$ cat config.mk
export PLATFORM = asap7
export DESIGN_NAME = mold_ab_arb
export DESIGN_NICKNAME = d
export VERILOG_FILES = /design/src/rtl/mold_ab_arb.sv
export SDC_FILE = /design/constraint.sdc
export NUM_CORES = 1
export LEC_CHECK = 0
export CORE_MARGIN = 2.5
export CORE_UTILIZATION = 25
export CORNER = BC
export CTS_CLUSTER_DIAMETER = 30
export DETAILED_ROUTE_END_ITERATION = 12
export DONT_BUFFER_PORTS = 1
export PLACE_DENSITY = 0.44
export SETUP_SLACK_MARGIN = 5.0
export SLEW_MARGIN = 20
export SYNTH_ARGS = -nofsm -noshare
export SYNTH_HDL_FRONTEND = slang
export SYNTH_SLANG_ARGS = --single-unit
$ cat constraint.sdc
# times in ps, capacitances in fF
create_clock -name clk -period 310 [get_ports clk]
set_input_delay 31 -clock clk [delete_from_list [all_inputs] [get_ports clk]]
set_output_delay 31 -clock clk [all_outputs]
set_load 5 [all_outputs]
$ cat src/rtl/mold_ab_arb.sv
// Packet-level A/B arbiter that shares one MoldUDP64 parser between two redundant UDP AXI-stream feeds.
// Optional stall timeout with synthetic packet termination: define MOLD_AB_TIMEOUT_EN.
module mold_ab_arb #(
  parameter int AXI_DATA_W  = 64,
  parameter int AXI_KEEP_W  = AXI_DATA_W / 8,
  parameter int PKT_CNT_W   = 32,
  parameter int TIMEOUT_CYC = 256
) (
  input  logic                  clk,
  input  logic                  reset,
  input  logic                  udp_a_axis_tvalid_i,
  input  logic [AXI_KEEP_W-1:0] udp_a_axis_tkeep_i,
  input  logic [AXI_DATA_W-1:0] udp_a_axis_tdata_i,
  input  logic                  udp_a_axis_tlast_i,
  input  logic                  udp_a_axis_tuser_i,
  output logic                  udp_a_axis_tready_o,
  input  logic                  udp_b_axis_tvalid_i,
  input  logic [AXI_KEEP_W-1:0] udp_b_axis_tkeep_i,
  input  logic [AXI_DATA_W-1:0] udp_b_axis_tdata_i,
  input  logic                  udp_b_axis_tlast_i,
  input  logic                  udp_b_axis_tuser_i,
  output logic                  udp_b_axis_tready_o,
  output logic                  udp_axis_tvalid_o,
  output logic [AXI_KEEP_W-1:0] udp_axis_tkeep_o,
  output logic [AXI_DATA_W-1:0] udp_axis_tdata_o,
  output logic                  udp_axis_tlast_o,
  output logic                  udp_axis_tuser_o,
  input  logic                  udp_axis_tready_i,
  output logic [1:0]            gnt_o,
  output logic [PKT_CNT_W-1:0]  pkt_cnt_a_o,
  output logic [PKT_CNT_W-1:0]  pkt_cnt_b_o
);

  localparam logic [2:0] ST_IDLE    = 3'd0;
  localparam logic [2:0] ST_GNT_A   = 3'd1;
  localparam logic [2:0] ST_GNT_B   = 3'd2;
  localparam logic [2:0] ST_DRAIN_A = 3'd3;
  localparam logic [2:0] ST_DRAIN_B = 3'd4;

  logic [2:0]           state_r, state_s;
  logic                 last_r, last_s;   // 1'b1 = feed B was served last
  logic [1:0]           gnt_r, gnt_s;
  logic [PKT_CNT_W-1:0] cnt_a_r, cnt_b_r;
  logic                 inc_a_s, inc_b_s;
  logic                 acc_s;

`ifdef MOLD_AB_TIMEOUT_EN
  localparam int STALL_W = (TIMEOUT_CYC > 2) ? $clog2(TIMEOUT_CYC) : 1;
  localparam logic [STALL_W-1:0] STALL_MAX = STALL_W'(TIMEOUT_CYC - 1);

  logic [STALL_W-1:0] stall_r, stall_s;
  logic               syn_r, syn_s;      // synthetic terminator offered but not yet taken
  logic               syn_drv_s;

  // Decide whether the synthetic terminating beat owns the output this cycle.
  always_comb begin
    syn_drv_s = 1'b0;
    case (state_r)
      ST_GNT_A: syn_drv_s = syn_r | ((stall_r == STALL_MAX) & ~udp_a_axis_tvalid_i);
      ST_GNT_B: syn_drv_s = syn_r | ((stall_r == STALL_MAX) & ~udp_b_axis_tvalid_i);
      default:  syn_drv_s = 1'b0;
    endcase
  end
`endif

  // Output mux and ready steering; the granted feed passes through with zero latency.
  always_comb begin
    udp_axis_tvalid_o   = 1'b0;
    udp_axis_tkeep_o    = '0;
    udp_axis_tdata_o    = '0;
    udp_axis_tlast_o    = 1'b0;
    udp_axis_tuser_o    = 1'b0;
    udp_a_axis_tready_o = 1'b0;
    udp_b_axis_tready_o = 1'b0;
    case (state_r)
      ST_GNT_A: begin
`ifdef MOLD_AB_TIMEOUT_EN
        if (syn_drv_s) begin
          udp_axis_tvalid_o = 1'b1;
          udp_axis_tlast_o  = 1'b1;
          udp_axis_tuser_o  = 1'b1;
        end else begin
          udp_axis_tvalid_o   = udp_a_axis_tvalid_i;
          udp_axis_tkeep_o    = udp_a_axis_tkeep_i;
          udp_axis_tdata_o    = udp_a_axis_tdata_i;
          udp_axis_tlast_o    = udp_a_axis_tlast_i;
          udp_axis_tuser_o    = udp_a_axis_tuser_i;
          udp_a_axis_tready_o = udp_axis_tready_i;
        end
`else
        udp_axis_tvalid_o   = udp_a_axis_tvalid_i;
        udp_axis_tkeep_o    = udp_a_axis_tkeep_i;
        udp_axis_tdata_o    = udp_a_axis_tdata_i;
        udp_axis_tlast_o    = udp_a_axis_tlast_i;
        udp_axis_tuser_o    = udp_a_axis_tuser_i;
        udp_a_axis_tready_o = udp_axis_tready_i;
`endif
      end
      ST_GNT_B: begin
`ifdef MOLD_AB_TIMEOUT_EN
        if (syn_drv_s) begin
          udp_axis_tvalid_o = 1'b1;
          udp_axis_tlast_o  = 1'b1;
          udp_axis_tuser_o  = 1'b1;
        end else begin
          udp_axis_tvalid_o   = udp_b_axis_tvalid_i;
          udp_axis_tkeep_o    = udp_b_axis_tkeep_i;
          udp_axis_tdata_o    = udp_b_axis_tdata_i;
          udp_axis_tlast_o    = udp_b_axis_tlast_i;
          udp_axis_tuser_o    = udp_b_axis_tuser_i;
          udp_b_axis_tready_o = udp_axis_tready_i;
        end
`else
        udp_axis_tvalid_o   = udp_b_axis_tvalid_i;
        udp_axis_tkeep_o    = udp_b_axis_tkeep_i;
        udp_axis_tdata_o    = udp_b_axis_tdata_i;
        udp_axis_tlast_o    = udp_b_axis_tlast_i;
        udp_axis_tuser_o    = udp_b_axis_tuser_i;
        udp_b_axis_tready_o = udp_axis_tready_i;
`endif
      end
`ifdef MOLD_AB_TIMEOUT_EN
      ST_DRAIN_A: udp_a_axis_tready_o = 1'b1;
      ST_DRAIN_B: udp_b_axis_tready_o = 1'b1;
`endif
      default: begin
        udp_axis_tvalid_o = 1'b0;
      end
    endcase
  end

  assign acc_s = udp_axis_tvalid_o & udp_axis_tready_i;

  // Next-state, round-robin pointer, packet-count strobes and stall tracking.
  always_comb begin
    state_s = state_r;
    last_s  = last_r;
    inc_a_s = 1'b0;
    inc_b_s = 1'b0;
`ifdef MOLD_AB_TIMEOUT_EN
    stall_s = '0;
    syn_s   = 1'b0;
`endif
    case (state_r)
      ST_IDLE: begin
        if (udp_a_axis_tvalid_i && udp_b_axis_tvalid_i) begin
          state_s = last_r ? ST_GNT_A : ST_GNT_B;
        end else if (udp_a_axis_tvalid_i) begin
          state_s = ST_GNT_A;
        end else if (udp_b_axis_tvalid_i) begin
          state_s = ST_GNT_B;
        end else begin
          state_s = ST_IDLE;
        end
      end
      ST_GNT_A: begin
`ifdef MOLD_AB_TIMEOUT_EN
        if (syn_drv_s) begin
          if (udp_axis_tready_i) begin
            state_s = ST_DRAIN_A;
          end else begin
            syn_s   = 1'b1;
            stall_s = stall_r;
          end
        end else if (acc_s) begin
          stall_s = '0;
        end else if (!udp_a_axis_tvalid_i && (stall_r != STALL_MAX)) begin
          stall_s = stall_r + STALL_W'(1);
        end else begin
          stall_s = stall_r;
        end
`endif
        if (acc_s && udp_axis_tlast_o && !udp_axis_tuser_o) begin
          inc_a_s = 1'b1;
        end else if (acc_s && udp_axis_tlast_o && udp_a_axis_tready_o) begin
          inc_a_s = 1'b1;
        end else begin
          inc_a_s = 1'b0;
        end
        if (acc_s && udp_axis_tlast_o && udp_a_axis_tready_o) begin
          last_s = 1'b0;
          if (udp_b_axis_tvalid_i) begin
            state_s = ST_GNT_B;
          end else if (udp_a_axis_tvalid_i) begin
            state_s = ST_GNT_A;
          end else begin
            state_s = ST_IDLE;
          end
        end else begin
          last_s = last_r;
        end
      end
      ST_GNT_B: begin
`ifdef MOLD_AB_TIMEOUT_EN
        if (syn_drv_s) begin
          if (udp_axis_tready_i) begin
            state_s = ST_DRAIN_B;
          end else begin
            syn_s   = 1'b1;
            stall_s = stall_r;
          end
        end else if (acc_s) begin
          stall_s = '0;
        end else if (!udp_b_axis_tvalid_i && (stall_r != STALL_MAX)) begin
          stall_s = stall_r + STALL_W'(1);
        end else begin
          stall_s = stall_r;
        end
`endif
        if (acc_s && udp_axis_tlast_o && udp_b_axis_tready_o) begin
          inc_b_s = 1'b1;
          last_s  = 1'b1;
          if (udp_a_axis_tvalid_i) begin
            state_s = ST_GNT_A;
          end else if (udp_b_axis_tvalid_i) begin
            state_s = ST_GNT_B;
          end else begin
            state_s = ST_IDLE;
          end
        end else begin
          inc_b_s = 1'b0;
        end
      end
`ifdef MOLD_AB_TIMEOUT_EN
      ST_DRAIN_A: begin
        if (udp_a_axis_tvalid_i && udp_a_axis_tlast_i) begin
          state_s = ST_IDLE;
          last_s  = 1'b0;
        end else begin
          state_s = ST_DRAIN_A;
        end
      end
      ST_DRAIN_B: begin
        if (udp_b_axis_tvalid_i && udp_b_axis_tlast_i) begin
          state_s = ST_IDLE;
          last_s  = 1'b1;
        end else begin
          state_s = ST_DRAIN_B;
        end
      end
`endif
      default: begin
        state_s = ST_IDLE;
      end
    endcase
  end

  // Grant vector follows the next state so gnt_o is a register aligned with state_r.
  always_comb begin
    case (state_s)
      ST_GNT_A, ST_DRAIN_A: gnt_s = 2'b01;
      ST_GNT_B, ST_DRAIN_B: gnt_s = 2'b10;
      default:              gnt_s = 2'b00;
    endcase
  end

  // State, pointer, grant and packet counters.
  always_ff @(posedge clk or posedge reset) begin
    if (reset) begin
      state_r <= ST_IDLE;
      last_r  <= 1'b1;
      gnt_r   <= 2'b00;
      cnt_a_r <= '0;
      cnt_b_r <= '0;
`ifdef MOLD_AB_TIMEOUT_EN
      stall_r <= '0;
      syn_r   <= 1'b0;
`endif
    end else begin
      state_r <= state_s;
      last_r  <= last_s;
      gnt_r   <= gnt_s;
      if (inc_a_s) begin
        cnt_a_r <= cnt_a_r + PKT_CNT_W'(1);
      end
      if (inc_b_s) begin
        cnt_b_r <= cnt_b_r + PKT_CNT_W'(1);
      end
`ifdef MOLD_AB_TIMEOUT_EN
      stall_r <= stall_s;
      syn_r   <= syn_s;
`endif
    end
  end

  assign gnt_o       = gnt_r;
  assign pkt_cnt_a_o = cnt_a_r;
  assign pkt_cnt_b_o = cnt_b_r;

endmodule

==> impl_metrics.json <==
{
  "boundaryPins": 296,
  "swShare_pct": 53.3,
  "ys_types": 29,
  "end_kind": "primary output",
  "seq_area_frac_synth_pct": 41.6,
  "ys_ff_latch": 67,
  "min_period_ps": 276,
  "routed_wl_um": 2170,
  "leakage_nw": 31.2,
  "placed_cells": 577,
  "slew_viol_final": 0,
  "synthesis.instances": 417,
  "first_iter_violations": 86,
  "die_w_um": 20.6,
  "cp_slowest_stage_delay_ps": 59,
  "ant_nets": 0,
  "syn-cell-area_um2": 61.1,
  "areaGrowthSynthToFinish_pct": 11.8,
  "crit_slowest_cell": "DFFASRHQNx1",
  "worst_pin_slew_ps": 125,
  "clk_pin_slew_ps": 16,
  "cp-start-kind": "register",
  "crit_chain": "INVx4, AND2x2, BUFx3, AO22x1",
  "fin_cells": 599,
  "num_rows": 57,
  "p_comb_share_pct": 54.2,
  "cts_hold_buf": 6,
  "layout-drive-gt1-share_pct": 20.8,
  "grt_max_degree": 77,
  "cts_resized": 0,
  "status": "finished, final reports clean",
  "setup.worst_path.class": "register to primary output",
  "stdcell_area_um2": 68.3,
  "dr_wl_m3_um": 807,
  "crit_required_ps": 279,
  "synth-main-ff-cell": "DFFASRHQNx1",
  "grt_pass1_wl_um": 2980,
  "drt-vias-per-instance": 7.29,
  "intPower_mw": 0.647,
  "total_power_mw": 1.38,
  "async_reset_ff_share_pct": 100,
  "power_frac_clock_pct": 19.5,
  "fmax_ghz": 3.62,
  "grt_pass1_vias": 4020,
  "powerDensity_nw_per_um2": 20300,
  "htreeDepth": 3,
  "hold_depth": 2,
  "dieArea_um2": 426,
  "switchingPower_mw": 0.737,
  "vias": 4364,
  "final-setup-viol-count": 0,
  "core_region_area_um2": 239,
  "whs_ps": 5.86,
  "m4_length_um": 448,
  "final_cell_mix": "AO22x1 (75), INVx1 (70), DFFASRHQNx1 (67), TIEHIx1 (67), XNOR2x2 (46)",
  "layout.cells.most_common": "AO22x1",
  "initial_core_util_pct": 25.5,
  "syn_avg_cell_area_um2": 0.146,
  "grt.overflow.total": 0,
  "critical_path_arrival_ps": 245,
  "tns_ps": 0,
  "cts_buffers": 9,
  "cts_setup_buffers": 0,
  "diodes": 0,
  "reg2regPathDepth": 5,
  "rsz0062_at_grt": "no",
  "final_nets": 633,
  "clock_skew_ps": 3.06,
  "clock_path_buffers": 2,
  "dp_hpwl_um": 1870,
  "period_share_pct": 89.2,
  "io_buffers": 0,
  "yosysWarnings": 1,
  "wl_m2_um": 670,
  "worst_hold_path_type": "input pin to register",
  "seqPwrFrac_pct": 26.4,
  "worstPathMaxFanout": 64,
  "clock_latency_ps": 47,
  "avgRoutedWirePerCell_um": 3.61,
  "cts_sinks": 67,
  "cts_tree": "done",
  "root_buffer": "BUFx4",
  "drc": 0,
  "dpl_cell_area_um2": 65.9,
  "dr.pass1.iters": 3,
  "finalHoldViolCount": 0,
  "grt_use_total_pct": 5.81,
  "slew_headroom_pct": 61.0,
  "gp_congestion": 0.534,
  "die_h_um": 20.6,
  "maxCapViolCount": 0,
  "ir_worst_vdd_uv": 8380
}
==> path summary, 6_finish.rpt <==
path / startpoint / to / slack, ps
max: state_r[0] / udp_axis_tkeep_o[5] / 34
min: udp_b_axis_tlast_i / last_r / 6
max reg2reg: state_r[0] / pkt_cnt_b_o[18] / 45
min reg2reg: pkt_cnt_b_o[26] / pkt_cnt_b_o[26] / 42
max in group asynchronous: reset / pkt_cnt_b_o[4] / 227
min in group asynchronous: reset / pkt_cnt_a_o[19] / 11
==> registers in the layout, indices dropped and copies added (netlist names) <==
name and cells:
pkt_cnt_a_o 32, pkt_cnt_b_o 32, state_r 2, last_r 1
==> area by class of cell <==
type	count	area [um^2]
clock inverters	2	0.175
repair buffers	11	0.933
flip-flops and latches	67	25.4
fillers	1071	171
multi-input cells	252	30.5
tie cells	67	2.93
clock buffers	14	1.81
well taps	114	3.32
inverters	72	3.21
==> kinds of logic (layout without fill, tap and decap cells) <==
logic type	Yosys count	count (layout)	share of synthesized area, %
AO/OA/AOI/OAI	96	96	19.9
XOR/XNOR	50	50	13.2
buffers and inverters	97	99	8.38
flip-flops	67	67	41.6
other	1	67	0.0716
AND/OR/NAND/NOR	106	106	16.9
==> metal layers <==
metal,part of all wire (%),track usage (%)
M2,31,9.96
M3,37,9.25
M4,21,6.38
M5,11,3.75
M6,0,0
M7,0,0
==> Yosys cell counts, drive strengths merged (3+ instances only) <==
master     instances  area (um^2)
OR3               26         2.33
NOR2              12         1.05
INV               72         3.19
OA21               4        0.408
XNOR2             50         8.08
OAI21             11         1.28
OR4               23         2.36
AO21               3        0.262
AND3               3        0.262
AND2              10        0.875
NAND2              6        0.525
AO22              75         9.84
AOI21              3        0.350
BUF               25         1.92
OR2                8        0.700
DFFASRHQN         67         25.4
OR5               15         1.76
==> per-stage QoR <==
stage	worst slack [ps]	utilization, %
finish	33.6	28.5
global route	16.9	28.5
CTS	31.7	28.5
detailed placement	50.5	27.5
global placement	52.8	27.5
floorplan	72.2	-
==> worst max-delay path, delay by kind of cell (launching register included) <==
family / cells / cell delay, ps
flops: 1 / 59
simple gates: 1 / 27
buf+inv: 2 / 53
compound gates: 1 / 48
==> power groups by stage <==
stage          sequential, mW  combinational, mW  clock [mW]
2_1_floorplan           0.364              0.709           0
3_3_place_gp            0.371              0.757           0
3_5_place_dp            0.372              0.756           0
4_1_cts                 0.365              0.763       0.275
5_1_grt                 0.368              0.784       0.286
6_report                0.365              0.750       0.269
Power figures use the tool's default switching activity.
